$ cat src/rtl/pipe_ctrl_unit.sv
// Purpose : MIPS-style pipelined controller: Decode, E/M/W control registers, next-PC select, multiply busy.
// Latency : D->E 1 cycle, D->W 2+MEM_STAGES cycles; pcsrcD/orpcsrcD/illegalD are combinational.
// Backpr. : stallE holds E and pushes a bubble into M1; flushE clears E; later stages always advance.
//
// Optional feature macro: CTRL_JAL_EN (jal decode and linkE). Undefined: opcode 000011 is illegal.
//
// Ports:
//   clk, reset          rising-edge clock, synchronous active-low reset
//   opD, functD, equalD Decode-stage opcode, funct field and register compare result
//   stallE, flushE      hazard-unit controls for the E register
//   pcsrcD, orpcsrcD    next-PC select (00 PC+4, 01 branch, 10 jump) and its OR for F/D flush
//   illegalD            op/funct cannot be decoded; a bubble is issued instead
//   *E                  ALU / datapath controls in Execute
//   memwriteM           data memory write from the first M register
//   regwriteM/memtoregM from the last M register
//   regwriteW/memtoregW writeback controls
//   multbusy            multiply result still pending (mflo interlock)
module pipe_ctrl_unit #(
   parameter int ALUCTRL_W  = 4,
   parameter int MEM_STAGES = 1,
   parameter int MULT_LAT   = 4
) (
   input  logic                 clk,
   input  logic                 reset,
   input  logic [5:0]           opD,
   input  logic [5:0]           functD,
   input  logic                 equalD,
   input  logic                 stallE,
   input  logic                 flushE,
   output logic [1:0]           pcsrcD,
   output logic                 orpcsrcD,
   output logic                 illegalD,
   output logic [ALUCTRL_W-1:0] alucontrolE,
   output logic                 alusrcE,
   output logic                 regdstE,
   output logic                 zeroextE,
   output logic                 linkE,
   output logic                 regwriteE,
   output logic                 memtoregE,
   output logic                 memwriteM,
   output logic                 regwriteM,
   output logic                 memtoregM,
   output logic                 regwriteW,
   output logic                 memtoregW,
   output logic                 multbusy
);

   // Opcodes
   localparam logic [5:0] OP_RTYPE = 6'b000000;
   localparam logic [5:0] OP_LW    = 6'b100011;
   localparam logic [5:0] OP_SW    = 6'b101011;
   localparam logic [5:0] OP_BEQ   = 6'b000100;
   localparam logic [5:0] OP_BNE   = 6'b000101;
   localparam logic [5:0] OP_ADDI  = 6'b001000;
   localparam logic [5:0] OP_ANDI  = 6'b001100;
   localparam logic [5:0] OP_ORI   = 6'b001101;
   localparam logic [5:0] OP_SLTI  = 6'b001010;
   localparam logic [5:0] OP_J     = 6'b000010;
`ifdef CTRL_JAL_EN
   localparam logic [5:0] OP_JAL   = 6'b000011;
`endif

   // R-type funct codes
   localparam logic [5:0] F_ADD  = 6'b100000;
   localparam logic [5:0] F_SUB  = 6'b100010;
   localparam logic [5:0] F_AND  = 6'b100100;
   localparam logic [5:0] F_OR   = 6'b100101;
   localparam logic [5:0] F_SLT  = 6'b101010;
   localparam logic [5:0] F_MULT = 6'b011000;
   localparam logic [5:0] F_MFLO = 6'b010010;

   // ALU codes, zero-extended when ALUCTRL_W > 4
   localparam logic [ALUCTRL_W-1:0] ALU_AND = ALUCTRL_W'(4'b0000);
   localparam logic [ALUCTRL_W-1:0] ALU_OR  = ALUCTRL_W'(4'b0001);
   localparam logic [ALUCTRL_W-1:0] ALU_ADD = ALUCTRL_W'(4'b0010);
   localparam logic [ALUCTRL_W-1:0] ALU_SUB = ALUCTRL_W'(4'b0110);
   localparam logic [ALUCTRL_W-1:0] ALU_SLT = ALUCTRL_W'(4'b0111);

   localparam logic [3:0] MULT_LOAD = 4'(MULT_LAT);

   // Control bundle carried from D into E
   typedef struct packed {
      logic                 regWrite;
      logic                 memToReg;
      logic                 memWrite;
      logic                 aluSrc;
      logic                 regDst;
      logic                 zeroExt;
`ifdef CTRL_JAL_EN
      logic                 link;
`endif
      logic [ALUCTRL_W-1:0] aluControl;
   } ctrlBundle_t;

   // Only the fields still needed downstream of E travel through M
   typedef struct packed {
      logic regWrite;
      logic memToReg;
   } memStage_t;

   ctrlBundle_t ctrlD;
   ctrlBundle_t ctrlE;
   logic        isBeq;
   logic        isBne;
   logic        isJump;
   logic        isMult;
   logic        illegal;

   logic        m1MemWrite;
   memStage_t   mReg [MEM_STAGES];
   memStage_t   wReg;
   logic [3:0]  multCnt;
   logic        loadMultE;

   // ------------------------------------------------------------------
   // Decode
   // ------------------------------------------------------------------
   always_comb begin
      ctrlD   = '0;
      isBeq   = 1'b0;
      isBne   = 1'b0;
      isJump  = 1'b0;
      isMult  = 1'b0;
      illegal = 1'b0;

      case (opD)
         OP_RTYPE: begin
            ctrlD.regDst   = 1'b1;
            ctrlD.regWrite = 1'b1;
            case (functD)
               F_ADD:  ctrlD.aluControl = ALU_ADD;
               F_SUB:  ctrlD.aluControl = ALU_SUB;
               F_AND:  ctrlD.aluControl = ALU_AND;
               F_OR:   ctrlD.aluControl = ALU_OR;
               F_SLT:  ctrlD.aluControl = ALU_SLT;
               F_MULT: begin
                  // mult writes HI/LO, not the register file
                  ctrlD.regDst   = 1'b0;
                  ctrlD.regWrite = 1'b0;
                  isMult         = 1'b1;
               end
               F_MFLO: ctrlD.regWrite = 1'b1;
               default: illegal = 1'b1;
            endcase
         end
         OP_LW: begin
            ctrlD.regWrite   = 1'b1;
            ctrlD.memToReg   = 1'b1;
            ctrlD.aluSrc     = 1'b1;
            ctrlD.aluControl = ALU_ADD;
         end
         OP_SW: begin
            ctrlD.memWrite   = 1'b1;
            ctrlD.aluSrc     = 1'b1;
            ctrlD.aluControl = ALU_ADD;
         end
         OP_BEQ: begin
            isBeq            = 1'b1;
            ctrlD.aluControl = ALU_SUB;
         end
         OP_BNE: begin
            isBne            = 1'b1;
            ctrlD.aluControl = ALU_SUB;
         end
         OP_ADDI: begin
            ctrlD.regWrite   = 1'b1;
            ctrlD.aluSrc     = 1'b1;
            ctrlD.aluControl = ALU_ADD;
         end
         OP_ANDI: begin
            ctrlD.regWrite   = 1'b1;
            ctrlD.aluSrc     = 1'b1;
            ctrlD.zeroExt    = 1'b1;
            ctrlD.aluControl = ALU_AND;
         end
         OP_ORI: begin
            ctrlD.regWrite   = 1'b1;
            ctrlD.aluSrc     = 1'b1;
            ctrlD.zeroExt    = 1'b1;
            ctrlD.aluControl = ALU_OR;
         end
         OP_SLTI: begin
            ctrlD.regWrite   = 1'b1;
            ctrlD.aluSrc     = 1'b1;
            ctrlD.aluControl = ALU_SLT;
         end
         OP_J: isJump = 1'b1;
`ifdef CTRL_JAL_EN
         OP_JAL: begin
            isJump         = 1'b1;
            ctrlD.regWrite = 1'b1;
            ctrlD.link     = 1'b1;
         end
`endif
         default: illegal = 1'b1;
      endcase

      // An undecodable instruction becomes a bubble with no PC redirect
      if (illegal) begin
         ctrlD  = '0;
         isBeq  = 1'b0;
         isBne  = 1'b0;
         isJump = 1'b0;
         isMult = 1'b0;
      end
   end

   always_comb begin
      pcsrcD = 2'b00;
      if (isJump)
         pcsrcD = 2'b10;
      else if ((isBeq && equalD) || (isBne && !equalD))
         pcsrcD = 2'b01;
   end

   assign orpcsrcD = |pcsrcD;
   assign illegalD = illegal;

   // ------------------------------------------------------------------
   // E register: flush beats stall
   // ------------------------------------------------------------------
   always_ff @(posedge clk) begin
      if (!reset)
         ctrlE <= '0;
      else if (flushE)
         ctrlE <= '0;
      else if (!stallE)
         ctrlE <= ctrlD;
   end

   assign alucontrolE = ctrlE.aluControl;
   assign alusrcE     = ctrlE.aluSrc;
   assign regdstE     = ctrlE.regDst;
   assign zeroextE    = ctrlE.zeroExt;
   assign regwriteE   = ctrlE.regWrite;
   assign memtoregE   = ctrlE.memToReg;
`ifdef CTRL_JAL_EN
   assign linkE       = ctrlE.link;
`else
   assign linkE       = 1'b0;
`endif

   // ------------------------------------------------------------------
   // M registers. While E is held, the instruction in E must not also
   // advance, so M1 takes a bubble. A flush already empties E, so in that
   // case M1 still takes the (old) E contents.
   // ------------------------------------------------------------------
   always_ff @(posedge clk) begin
      if (!reset) begin
         m1MemWrite <= 1'b0;
         for (int k = 0; k < MEM_STAGES; k++)
            mReg[k] <= '0;
      end else begin
         if (stallE && !flushE) begin
            m1MemWrite <= 1'b0;
            mReg[0]    <= '0;
         end else begin
            m1MemWrite       <= ctrlE.memWrite;
            mReg[0].regWrite <= ctrlE.regWrite;
            mReg[0].memToReg <= ctrlE.memToReg;
         end
         for (int k = 1; k < MEM_STAGES; k++)
            mReg[k] <= mReg[k-1];
      end
   end

   assign memwriteM = m1MemWrite;
   assign regwriteM = mReg[MEM_STAGES-1].regWrite;
   assign memtoregM = mReg[MEM_STAGES-1].memToReg;

   // ------------------------------------------------------------------
   // W register
   // ------------------------------------------------------------------
   always_ff @(posedge clk) begin
      if (!reset)
         wReg <= '0;
      else
         wReg <= mReg[MEM_STAGES-1];
   end

   assign regwriteW = wReg.regWrite;
   assign memtoregW = wReg.memToReg;

   // ------------------------------------------------------------------
   // Multiply busy counter: loaded only when a mult really enters E, so a
   // stalled or flushed mult never starts the interlock window.
   // ------------------------------------------------------------------
   assign loadMultE = isMult && !stallE && !flushE;

   always_ff @(posedge clk) begin
      if (!reset)
         multCnt <= 4'd0;
      else if (loadMultE)
         multCnt <= MULT_LOAD;
      else if (multCnt != 4'd0)
         multCnt <= multCnt - 4'd1;
   end

   assign multbusy = (multCnt != 4'd0);

endmodule

$ cat config.mk
export PLATFORM = ihp-sg13g2
export DESIGN_NAME = pipe_ctrl_unit
export DESIGN_NICKNAME = d
export VERILOG_FILES = /design/src/rtl/pipe_ctrl_unit.sv
export SDC_FILE = /design/constraint.sdc
export NUM_CORES = 1
export LEC_CHECK = 0
export BUFFER_PORTS_ARGS = -buffer_cell sg13g2_buf_4
export CORE_MARGIN = 35
export CORE_UTILIZATION = 35
export DETAILED_ROUTE_END_ITERATION = 10
export PLACE_DENSITY = 0.64
export SYNTH_ARGS = -nofsm -noshare
export SYNTH_HDL_FRONTEND = slang
export SYNTH_SLANG_ARGS = --single-unit
$ cat constraint.sdc
create_clock -name clk -period 1.1 [get_ports clk]
set_input_delay 0.055 -clock clk [delete_from_list [all_inputs] [get_ports clk]]
set_output_delay 0.055 -clock clk [all_outputs]
set_load 0.005 [all_outputs]
==> results of run 1 <==
-- power breakdown --
group	total (mW)	switching (mW)	internal, mW
Clock	0.322	0.149	0.172
Sequential	0.900	0.00317	0.897
Combinational	0.163	0.0855	0.0770
Total	1.38	0.238	1.15
-- worst max-delay path, delay by kind of cell (launching register included) --
| kind | cells | cell delay, ns |
|---|---|---|
| and+or+nand+nor | 3 | 0.36 |
| DFF | 1 | 0.19 |
| buffers and inverters | 1 | 0.09 |
-- worst paths after layout --
kind              start         end  slack, ns  depth (start not counted)
max          multCnt[0]    multbusy       0.22                          4
min               reset  multCnt[2]       0.04                          3
max reg2reg  multCnt[0]  multCnt[1]       0.31                          5
min reg2reg  multCnt[0]  multCnt[0]       0.26                          1
-- synthesized netlist by cell type, drive strengths merged --
library cell	number	share of area
dfrbpq	18	0.43
nor2	18	0.065
a21oi	11	0.051
nor3	11	0.059
buf	10	0.051
nand2	8	0.028
and2	7	0.032
inv	7	0.018
nand3	7	0.031
nand2b	6	0.026
nand4	6	0.032
o21ai	5	0.022
a21o	4	0.025
nor2b	4	0.018
and4	3	0.021
nand3b	3	0.018
or2	3	0.013
a221oi	2	0.014
mux2	2	0.018
and3	1	0.0061
or3	1	0.0070
or4	1	0.0070
tiehi	1	0.0035
tielo	1	0.0035
xor2	1	0.0070
-- kinds of logic after synthesis --
group / after synthesis
mux: 2
buf+inv: 17
xor+xnor: 1
flops: 18
other cells: 2
compound gates: 22
simple gates: 79
-- flip-flops by register name, summed over array words and instances, names as in the netlist --
signal and cells:
alucontrolE 3, zeroextE 1, mReg 2, memwriteM 1, multCnt 4, memtoregW 1
memtoregE 1, regdstE 1, regwriteW 1, ctrlE 1, alusrcE 1, regwriteE 1
-- stage by stage --
| step | instance area (um2) | setup slack (ns) | hold slack, ns | util |
|---|---|---|---|---|
| 3_3_place_gp | 2630 | 0.162 | 0.233 | 0.476 |
| 3_5_place_dp | 2630 | 0.138 | 0.239 | 0.476 |
| 5_1_grt | 2710 | 0.155 | 0.0434 | 0.491 |
| 4_1_cts | 2710 | 0.212 | 0.0396 | 0.491 |
| 2_1_floorplan | 2200 | 0.308 | 0.142 | - |
| 6_report | 2710 | 0.216 | 0.0435 | 0.491 |
-- metal layers --
layer | wire, um | global-route usage | vias up
Metal1 | - | - | 585
Metal2 | 2580 | 0.0739 | 459
Metal3 | 2160 | 0.0514 | 22
Metal4 | 63 | 0 | 0
Metal5 | 0 | 0 | -
-- cell type report --
| cell class | instances | area [um2] |
|---|---|---|
| clock buffers | 5 | 72.6 |
| clock inverters | 2 | 10.9 |
| fillers | 347 | 2810 |
| inverters | 7 | 38.1 |
| multi-input cells | 104 | 1030 |
| flip-flops and latches | 18 | 882 |
| tie cells | 20 | 145 |
| repair buffers | 39 | 530 |
==> flow_summary_export.csv, run 1 <==
group,metric,value,unit
clock_network,cts_buffers,5,
synthesis,synth-simple-area-share,0.362,
timing,grt_setup_unrepaired,"false",
placement,finalWeightedCongestion,0.513,
synthesis,netlist_area,2070,um2
clock_network,clock_path_buffers,2,
timing,clock-skew-final,0.00262,ns
die,pin_count,37,
die,die_area,21600,um2
clock_network,postCtsHoldBufs,0,
timing,tns,0,ns
routing,num_vias,1066,
pwr,max-vdd-ir-drop,2.00,mV
cells_and_area,area_growth,30.9,%
timing,worstMarginPinSlew,0.238,ns
cells_and_area,layout_commonest_cell,"buf_4",
synthesis,synth_xor_area_frac,0.00701,
worst_hold_path,worstHoldPathType,"primary input to flip-flop",
global_routing,antenna_found_initial,0,
worst_setup_path,crit_path_max_incr_delay,0.19,ns
clock_network,insertion_delay,0.19,ns
worst_setup_path,critPathSlowestCell,"dfrbpq_1",
die,rows,19,
routing,vias_per_cell,5.47,
worst_setup_path,required,1.04,ns
cells_and_area,stdcell_count,195,
global_routing,grt_pass1_vias,1112,
routing,finalWirelength,4800,um
synthesis,ys_types,30,
worst_setup_path,crit_arrival,0.83,ns
timing,clock.fmax,1130,MHz
pwr,total_power,1.38,mW
clock_network,clk_pin_slew,0.04,ns
worst_setup_path,start_kind,"flip-flop",
clock_network,clock-sinks,18,
synthesis,synth_mux_area_frac,0.0175,
routing,ant_nets,0,
synthesis,syn_avg_cell_area,14.7,um2
cells_and_area,antenna_cells,0,
worst_setup_path,crit_path_max_fanout,4,
outcome,outcome,"finished, final reports clean",
clock_network,cts_tree,"built",
clock_network,cts_root_buf,"buf_4",
global_routing,grtUsageTotal,0.0308,
timing,fin_crit,0.884,ns
global_routing,grt_overflow,0,
cells_and_area,nets,212,
timing,fanout_violations,0,
pwr,power-per-cell-area,511,nW/um2
clock_network,cts_max_level,2,
die,tap_cells,0,
worst_setup_path,crit_path_end_kind,"output port",
timing,slew_headroom,0.905,
pwr,power.leakage,186,nW
clock_network,cts_setup_buffers,0,
placement,hpwlAfterDp,4120,um
routing,firstDrtPassIters,4,
timing,setup_viol,0,
synthesis,synth_compound_area_frac,0.111,
cells_and_area,mostFrequentLayoutCells,"39 x buf_4, 18 x dfrbpq_1, 18 x tiehi",
routing,drtIter0Drc,56,
placement,dp_cells,188,
global_routing,grt_max_degree,9,
synthesis,synth_comb_area_leader,"simple AND/OR/NAND/NOR gates",
worst_setup_path,crit_type,"flip-flop to output port",
worst_setup_path,worstPathCellList,"or2_1, or2_1, nand2b_1, buf_4",
timing,hold_viol_final,0,
placement,port_buffers,34,
synthesis,ys_ff_latch,18,
routing,wl_per_cell,24.6,um
die,start_util,0.375,
global_routing,grt_pass1_wl,7270,um
synthesis,yosysWarnings,1,
synthesis,yosysSeqAreaShare,0.426,
timing,finalCritPeriodShare,0.804,
synthesis,syn-instance-count,141,
die,chipWidth,147,um
run,cap_violations,0,
timing,finalMaxSlewViolations,0,
routing,drcViolationCount,0,
die,coreArea,5520,um2
cells_and_area,drive_gt1_frac,0.236,
worst_setup_path,critPathMostFrequentCell,"or2_1",
die,fp.dieH,147,um
clock_network,post_cts_resized,0,
Note: power is estimated with default switching activity, not from simulation.
==> run 2, diff against run 1 <==
- ABC_AREA: unset -> 1
- PLACE_DENSITY: 0.64 -> 0.65
- clock period: 1.1 -> 0.9 ns (I/O delays scaled with it)
==> run 2 against run 1 <==
Non-clock buffer count is 3 lower. Critical path depth unchanged. Die area shrank 2.5%. Clock power is 20% higher. Largest cell class unchanged. Largest power group unchanged.
==> flow_summary_export.csv, run 2 <==
group,metric,value,unit
synthesis,synthTopCellsByArea,"dfrbpq_1 45%, nand2_1 8.1%, nor2_1 6.3%, a21oi_1 5.5%, nand3_1 5.1%",
worst_setup_path,crit_path_end_kind,"output port",
routing,num_vias,1029,
cells_and_area,area_growth,34.5,%
cells_and_area,drive_gt1_frac,0.281,
timing,clock.fmax,1240,MHz
synthesis,yosysWarnings,1,
clock_network,insertion_delay,0.18,ns
timing,finalMaxSlewViolations,0,
placement,hpwlAfterDp,3800,um
cells_and_area,antenna_cells,0,
worst_setup_path,crit_path_max_incr_delay,0.19,ns
worst_setup_path,crit_arrival,0.76,ns
routing,ant_nets,0,
synthesis,synth_top_area_frac,0.447,
timing,grt_setup_unrepaired,"false",
worst_setup_path,crit_type,"flip-flop to output port",
timing,setup_viol,0,
synthesis,netlist_area,1970,um2
worst_setup_path,cpLargestDelayFamily,"simple AND/OR/NAND/NOR gates",
timing,fin_ws,0.0934,ns
timing,hold_ws,0.0215,ns
routing,drtIter0Drc,29,
placement,dp_cells,196,
pwr,max-vdd-ir-drop,2.45,mV
cells_and_area,stdcell_count,203,
timing,slew_headroom,0.886,
clock_network,postCtsHoldBufs,0,
worst_setup_path,worstPathCellList,"or2_1, nor2_2, nand2_2, buf_4",
worst_setup_path,critPathBufInv,1,
die,start_util,0.367,
clock_network,clock-sinks,18,
die,chipWidth,145,um
worst_setup_path,crit_path_max_fanout,3,
synthesis,syn_avg_cell_area,13.2,um2
synthesis,ys_ff_latch,18,
timing,tns,0,ns
global_routing,antenna_found_initial,0,
cells_and_area,nets,220,
pwr,power-per-cell-area,634,nW/um2
routing,firstDrtPassIters,4,
global_routing,grt_overflow,0,
die,fp.dieH,145,um
die,tap_cells,0,
synthesis,synth_mux_area_frac,0,
cells_and_area,mostFrequentLayoutCells,"39 x buf_4, 21 x nand2_1, 19 x inv_1",
die,die_area,21000,um2
placement,detailedPlace.worstSlack,-0.00608,ns
global_routing,grtUsageTotal,0.0286,
global_routing,grt_max_degree,9,
timing,clock-skew-final,0.00241,ns
routing,finalWirelength,4370,um
synthesis,ys_types,26,
pwr,power.leakage,179,nW
cells_and_area,largest_reg_flops,4,
synthesis,yosysMostFrequentCell,"nand2_1",
timing,finalCritPeriodShare,0.896,
routing,vias_per_cell,5.07,
synthesis,synth_common_cells,"22 x nand2_1, 18 x dfrbpq_1, 17 x inv_1, 17 x nor2_1, 12 x a21oi_1",
synthesis,synth-simple-area-share,0.358,
synthesis,yosysTopAreaCell,"dfrbpq_1",
synthesis,synth_compound_area_frac,0.0948,
global_routing,grt_pass1_wl,6800,um
routing,drcViolationCount,0,
cells_and_area,layout_commonest_cell,"buf_4",
clock_network,clk_pin_slew,0.04,ns
timing,fanout_violations,0,
cells_and_area,fin_util,0.493,
routing,wl_metal4,41,um
cells_and_area,regMostFlops,"multCnt",
die,rows,19,
synthesis,synth_xor_area_frac,0.00736,
synthesis,syn-instance-count,149,
routing,wl_per_cell,21.5,um
clock_network,cts_max_level,2,
synthesis,yosysSeqAreaShare,0.447,
synthesis,synth_flop_cell,"dfrbpq_1",
routing,dr_wl_metal3,2280,um
timing,fin_crit,0.807,ns
worst_hold_path,worstHoldPathType,"primary input to flip-flop",
placement,port_buffers,34,
clock_network,cts_root_buf,"buf_4",
clock_network,clock_path_buffers,2,
run,cap_violations,0,
placement,finalWeightedCongestion,0.553,
die,coreArea,5380,um2
timing,hold_viol_final,0,
clock_network,cts_tree,"built",
die,pin_count,37,
timing,worstMarginPinSlew,0.287,ns
outcome,outcome,"finished, final reports clean",
clock_network,cts_buffers,5,
worst_setup_path,critPathSlowestCell,"dfrbpq_1",
routing,drt-metal2-wl,2040,um
synthesis,synth_comb_area_leader,"simple AND/OR/NAND/NOR gates",
worst_setup_path,start_kind,"flip-flop",
worst_setup_path,required,0.85,ns
global_routing,grt_pass1_vias,1101,
run 2: cell count changes after synthesis, moves of 5 or more:
cell | previous run | this run
and2_1 | 6 | 1
inv_1 | 7 | 17
nand2_1 | 8 | 22
nand2b_1 | 6 | 1
nand4_1 | 6 | 0
run 2: timing repair:
item | CTS | global route
setup buffers | 0 | 0
endpoints found under the setup margin | 0 | 1
gates resized for setup | 0 | 2
hold endpoints to repair | 0 | 0
run 2: cell families (layout without fill, tap and decap cells):
group / Yosys count / in the layout
buffers and inverters: 27 / 63
XOR/XNOR: 1 / 1
AO/OA/AOI/OAI: 20 / 20
flip-flops: 18 / 18
AND/OR/NAND/NOR: 81 / 81
other: 2 / 20
run 2: layout make-up:
type	instances	area (um2)
clock inverters	2	10.9
clock buffers	5	72.6
inverters	20	118
repair buffers	36	510
multi-input cells	102	914
fillers	351	2730
tie cells	20	145
flip-flops and latches	18	882
run 2: path summary, 6_finish.rpt:
kind / start / endpoint / slack (ns) / depth (start not counted)
setup / recovery: multCnt[0] / multbusy / 0.09 / 4
hold reg to reg: multCnt[0] / multCnt[0] / 0.27 / 1
hold / removal: reset / regwriteW / 0.02 / 3
setup reg to reg: multCnt[0] / multCnt[1] / 0.18 / 5
run 2: per-layer routing:
layer	share of wire	global-route usage
Metal5	0	0
Metal4	0.0094	0
Metal3	0.52	0.0561
Metal2	0.47	0.0583
run 2: power breakdown:
group          internal, mW  total [mW]  switching, mW
Sequential             1.10        1.11        0.00588
Combinational        0.0870       0.184         0.0971
Clock                 0.210       0.388          0.177
Total                  1.40        1.68          0.280
run 2: through the flow:
stage | power, mW | cell area [um2]
6_report | 1.68 | 2650
5_1_grt | 1.76 | 2650
3_3_place_gp | 1.30 | 2560
3_5_place_dp | 1.30 | 2560
2_1_floorplan | 1.21 | 2100
4_1_cts | 1.70 | 2650
run 2: tightest hold or removal path: stages:
cell	delay (ns)
buf_4	0.07
nand2_1	0.04
inv_1	0.02
==> run 3, diff against run 2 <==
- CORE_MARGIN: 35 -> 17
==> run 3 against run 2 <==
Final area decreased by 0.14%. Total power about the same. Global-route usage is 1.9 points higher. Final cell count unchanged. Clock skew grew 0.0020 ns. Sequential power about the same. Maximum frequency is 0.75% higher.
==> flow_summary_export.csv, run 3 (synthesis gave the netlist of run 2 again) <==
group,metric,value,unit
clock_network,clock_path_buffers,2,
worst_setup_path,required,0.85,ns
pwr,power-per-cell-area,635,nW/um2
cells_and_area,largest_reg_flops,4,
global_routing,grt_pass1_wl,6340,um
worst_setup_path,crit_path_max_fanout,5,
pwr,total_power,1.68,mW
pwr,pwr-share-clk,0.234,
timing,setup_viol,0,
timing,grt_setup_unrepaired,"false",
clock_network,clk_pin_slew,0.04,ns
routing,wl_per_cell,17.9,um
die,die_area,11900,um2
worst_setup_path,crit_path_end_kind,"output port",
timing,fin_crit,0.801,ns
worst_setup_path,crit_type,"primary input to output port",
worst_hold_path,worstHoldPathType,"primary input to flip-flop",
run,cap_violations,0,
placement,finalWeightedCongestion,0.534,
die,tap_cells,0,
timing,slew_headroom,0.894,
die,rows,19,
cells_and_area,drive_gt1_frac,0.276,
timing,clock.fmax,1250,MHz
timing,finalCritPeriodShare,0.890,
clock_network,cts_buffers,5,
timing,finalMaxSlewViolations,0,
die,coreArea,5340,um2
placement,port_buffers,34,
outcome,outcome,"finished, final reports clean",
timing,hold_ws,0.0198,ns
timing,worstMarginPinSlew,0.267,ns
cells_and_area,layout_commonest_cell,"buf_4",
pwr,switching_power,0.282,mW
routing,drcViolationCount,0,
die,fp.dieH,109,um
worst_setup_path,start_kind,"primary input",
routing,vias_per_cell,4.90,
global_routing,grtUsageTotal,0.0474,
pwr,combPwrFrac,0.106,
clock_network,postCtsHoldBufs,0,
die,chipWidth,109,um
timing,hold_viol_final,0,
clock_network,cts_tree,"built",
timing,clock-skew-final,0.00441,ns
pwr,intPower,1.40,mW
die,start_util,0.369,
cells_and_area,regMostFlops,"multCnt",
worst_setup_path,critPathSlowestCell,"buf_4",
global_routing,grt_overflow,0,
cells_and_area,area_growth,34.3,%
placement,hpwlAfterDp,3160,um
pwr,max-vdd-ir-drop,2.62,mV
pwr,swShare,0.168,
clock_network,clock-sinks,18,
routing,ant_nets,0,
global_routing,grt_max_degree,9,
cells_and_area,antenna_cells,0,
worst_setup_path,crit_arrival,0.76,ns
clock_network,insertion_delay,0.19,ns
routing,drtIter0Drc,31,
cells_and_area,nets,220,
worst_setup_path,crit_path_max_incr_delay,0.10,ns
timing,fanout_violations,0,
pwr,power.leakage,182,nW
die,pin_count,37,
cells_and_area,fin_util,0.496,
routing,firstDrtPassIters,4,
cells_and_area,fillCellCount,326,
clock_network,cts_root_buf,"buf_4",
routing,num_vias,995,
cells_and_area,mostFrequentLayoutCells,"39 x buf_4, 22 x nand2_1, 19 x inv_1",
timing,tns,0,ns
pwr,p_seq_frac,0.659,
worst_setup_path,worstPathCellList,"buf_4, nor2_2, nand2b_2, nor2_2, nand2_2, nor2b_2, nand2_1, nand2_2, buf_4",
global_routing,antenna_found_initial,0,
clock_network,cts_max_level,2,
global_routing,grt_pass1_vias,1118,
routing,finalWirelength,3630,um
==> run 3: cell count changes in the layout (fill, tap and decap cells not counted) <==
cell | previous run | this run
nand2_1 | 21 | 22
nand2_2 | 5 | 4
==> run 3: critical path, delay by kind of cell <==
kind	cells	cell delay, ns
simple gates	7	0.54
buf+inv	2	0.16
==> run 3: stage by stage <==
step	cells	cell area (um2)	setup slack [ns]
floorplan	167	2100	0.165
global placement	195	2550	0.0138
detailed placement	195	2550	-0.0127
CTS	202	2640	0.0456
global route	203	2650	0.0154
finish	203	2650	0.0994
==> run 3: power by group through the flow <==
stage | sequential (mW) | clock [mW] | combinational [mW]
floorplan | 1.12 | 0 | 0.0862
global placement | 1.12 | 0 | 0.174
detailed placement | 1.12 | 0 | 0.176
CTS | 1.11 | 0.410 | 0.177
global route | 1.11 | 0.442 | 0.200
finish | 1.11 | 0.394 | 0.179
==> run 3: layer usage <==
layer	routed length, um	GRT usage
Metal2	1810	0.111
Metal3	1780	0.0820
Metal4	41	0
Metal5	0	0
==> run 3: final timing paths <==
check / from / to / slack (ns) / depth (start not counted)
worst max register to register: multCnt[0] / multCnt[1] / 0.19 / 5
worst min-delay path: reset / memtoregW / 0.02 / 3
worst max-delay path: opD[5] / illegalD / 0.1 / 9
worst min register to register: multCnt[0] / multCnt[0] / 0.27 / 1
==> run 3: area by class of cell <==
type                       count  area, um2  area share
multi-input combinational    102        911       0.344
sequential                    18        882       0.333
timing repair buffer          36        510       0.192
tie                           20        145      0.0548
inverter                      20        118      0.0445
clock buffer                   5       72.6      0.0274
clock inverter                 2       10.9     0.00411
==> run 3: repair_timing <==
action,CTS,global route
resized for setup,0,1
setup buffers,0,1
setup endpoints to repair,0,2
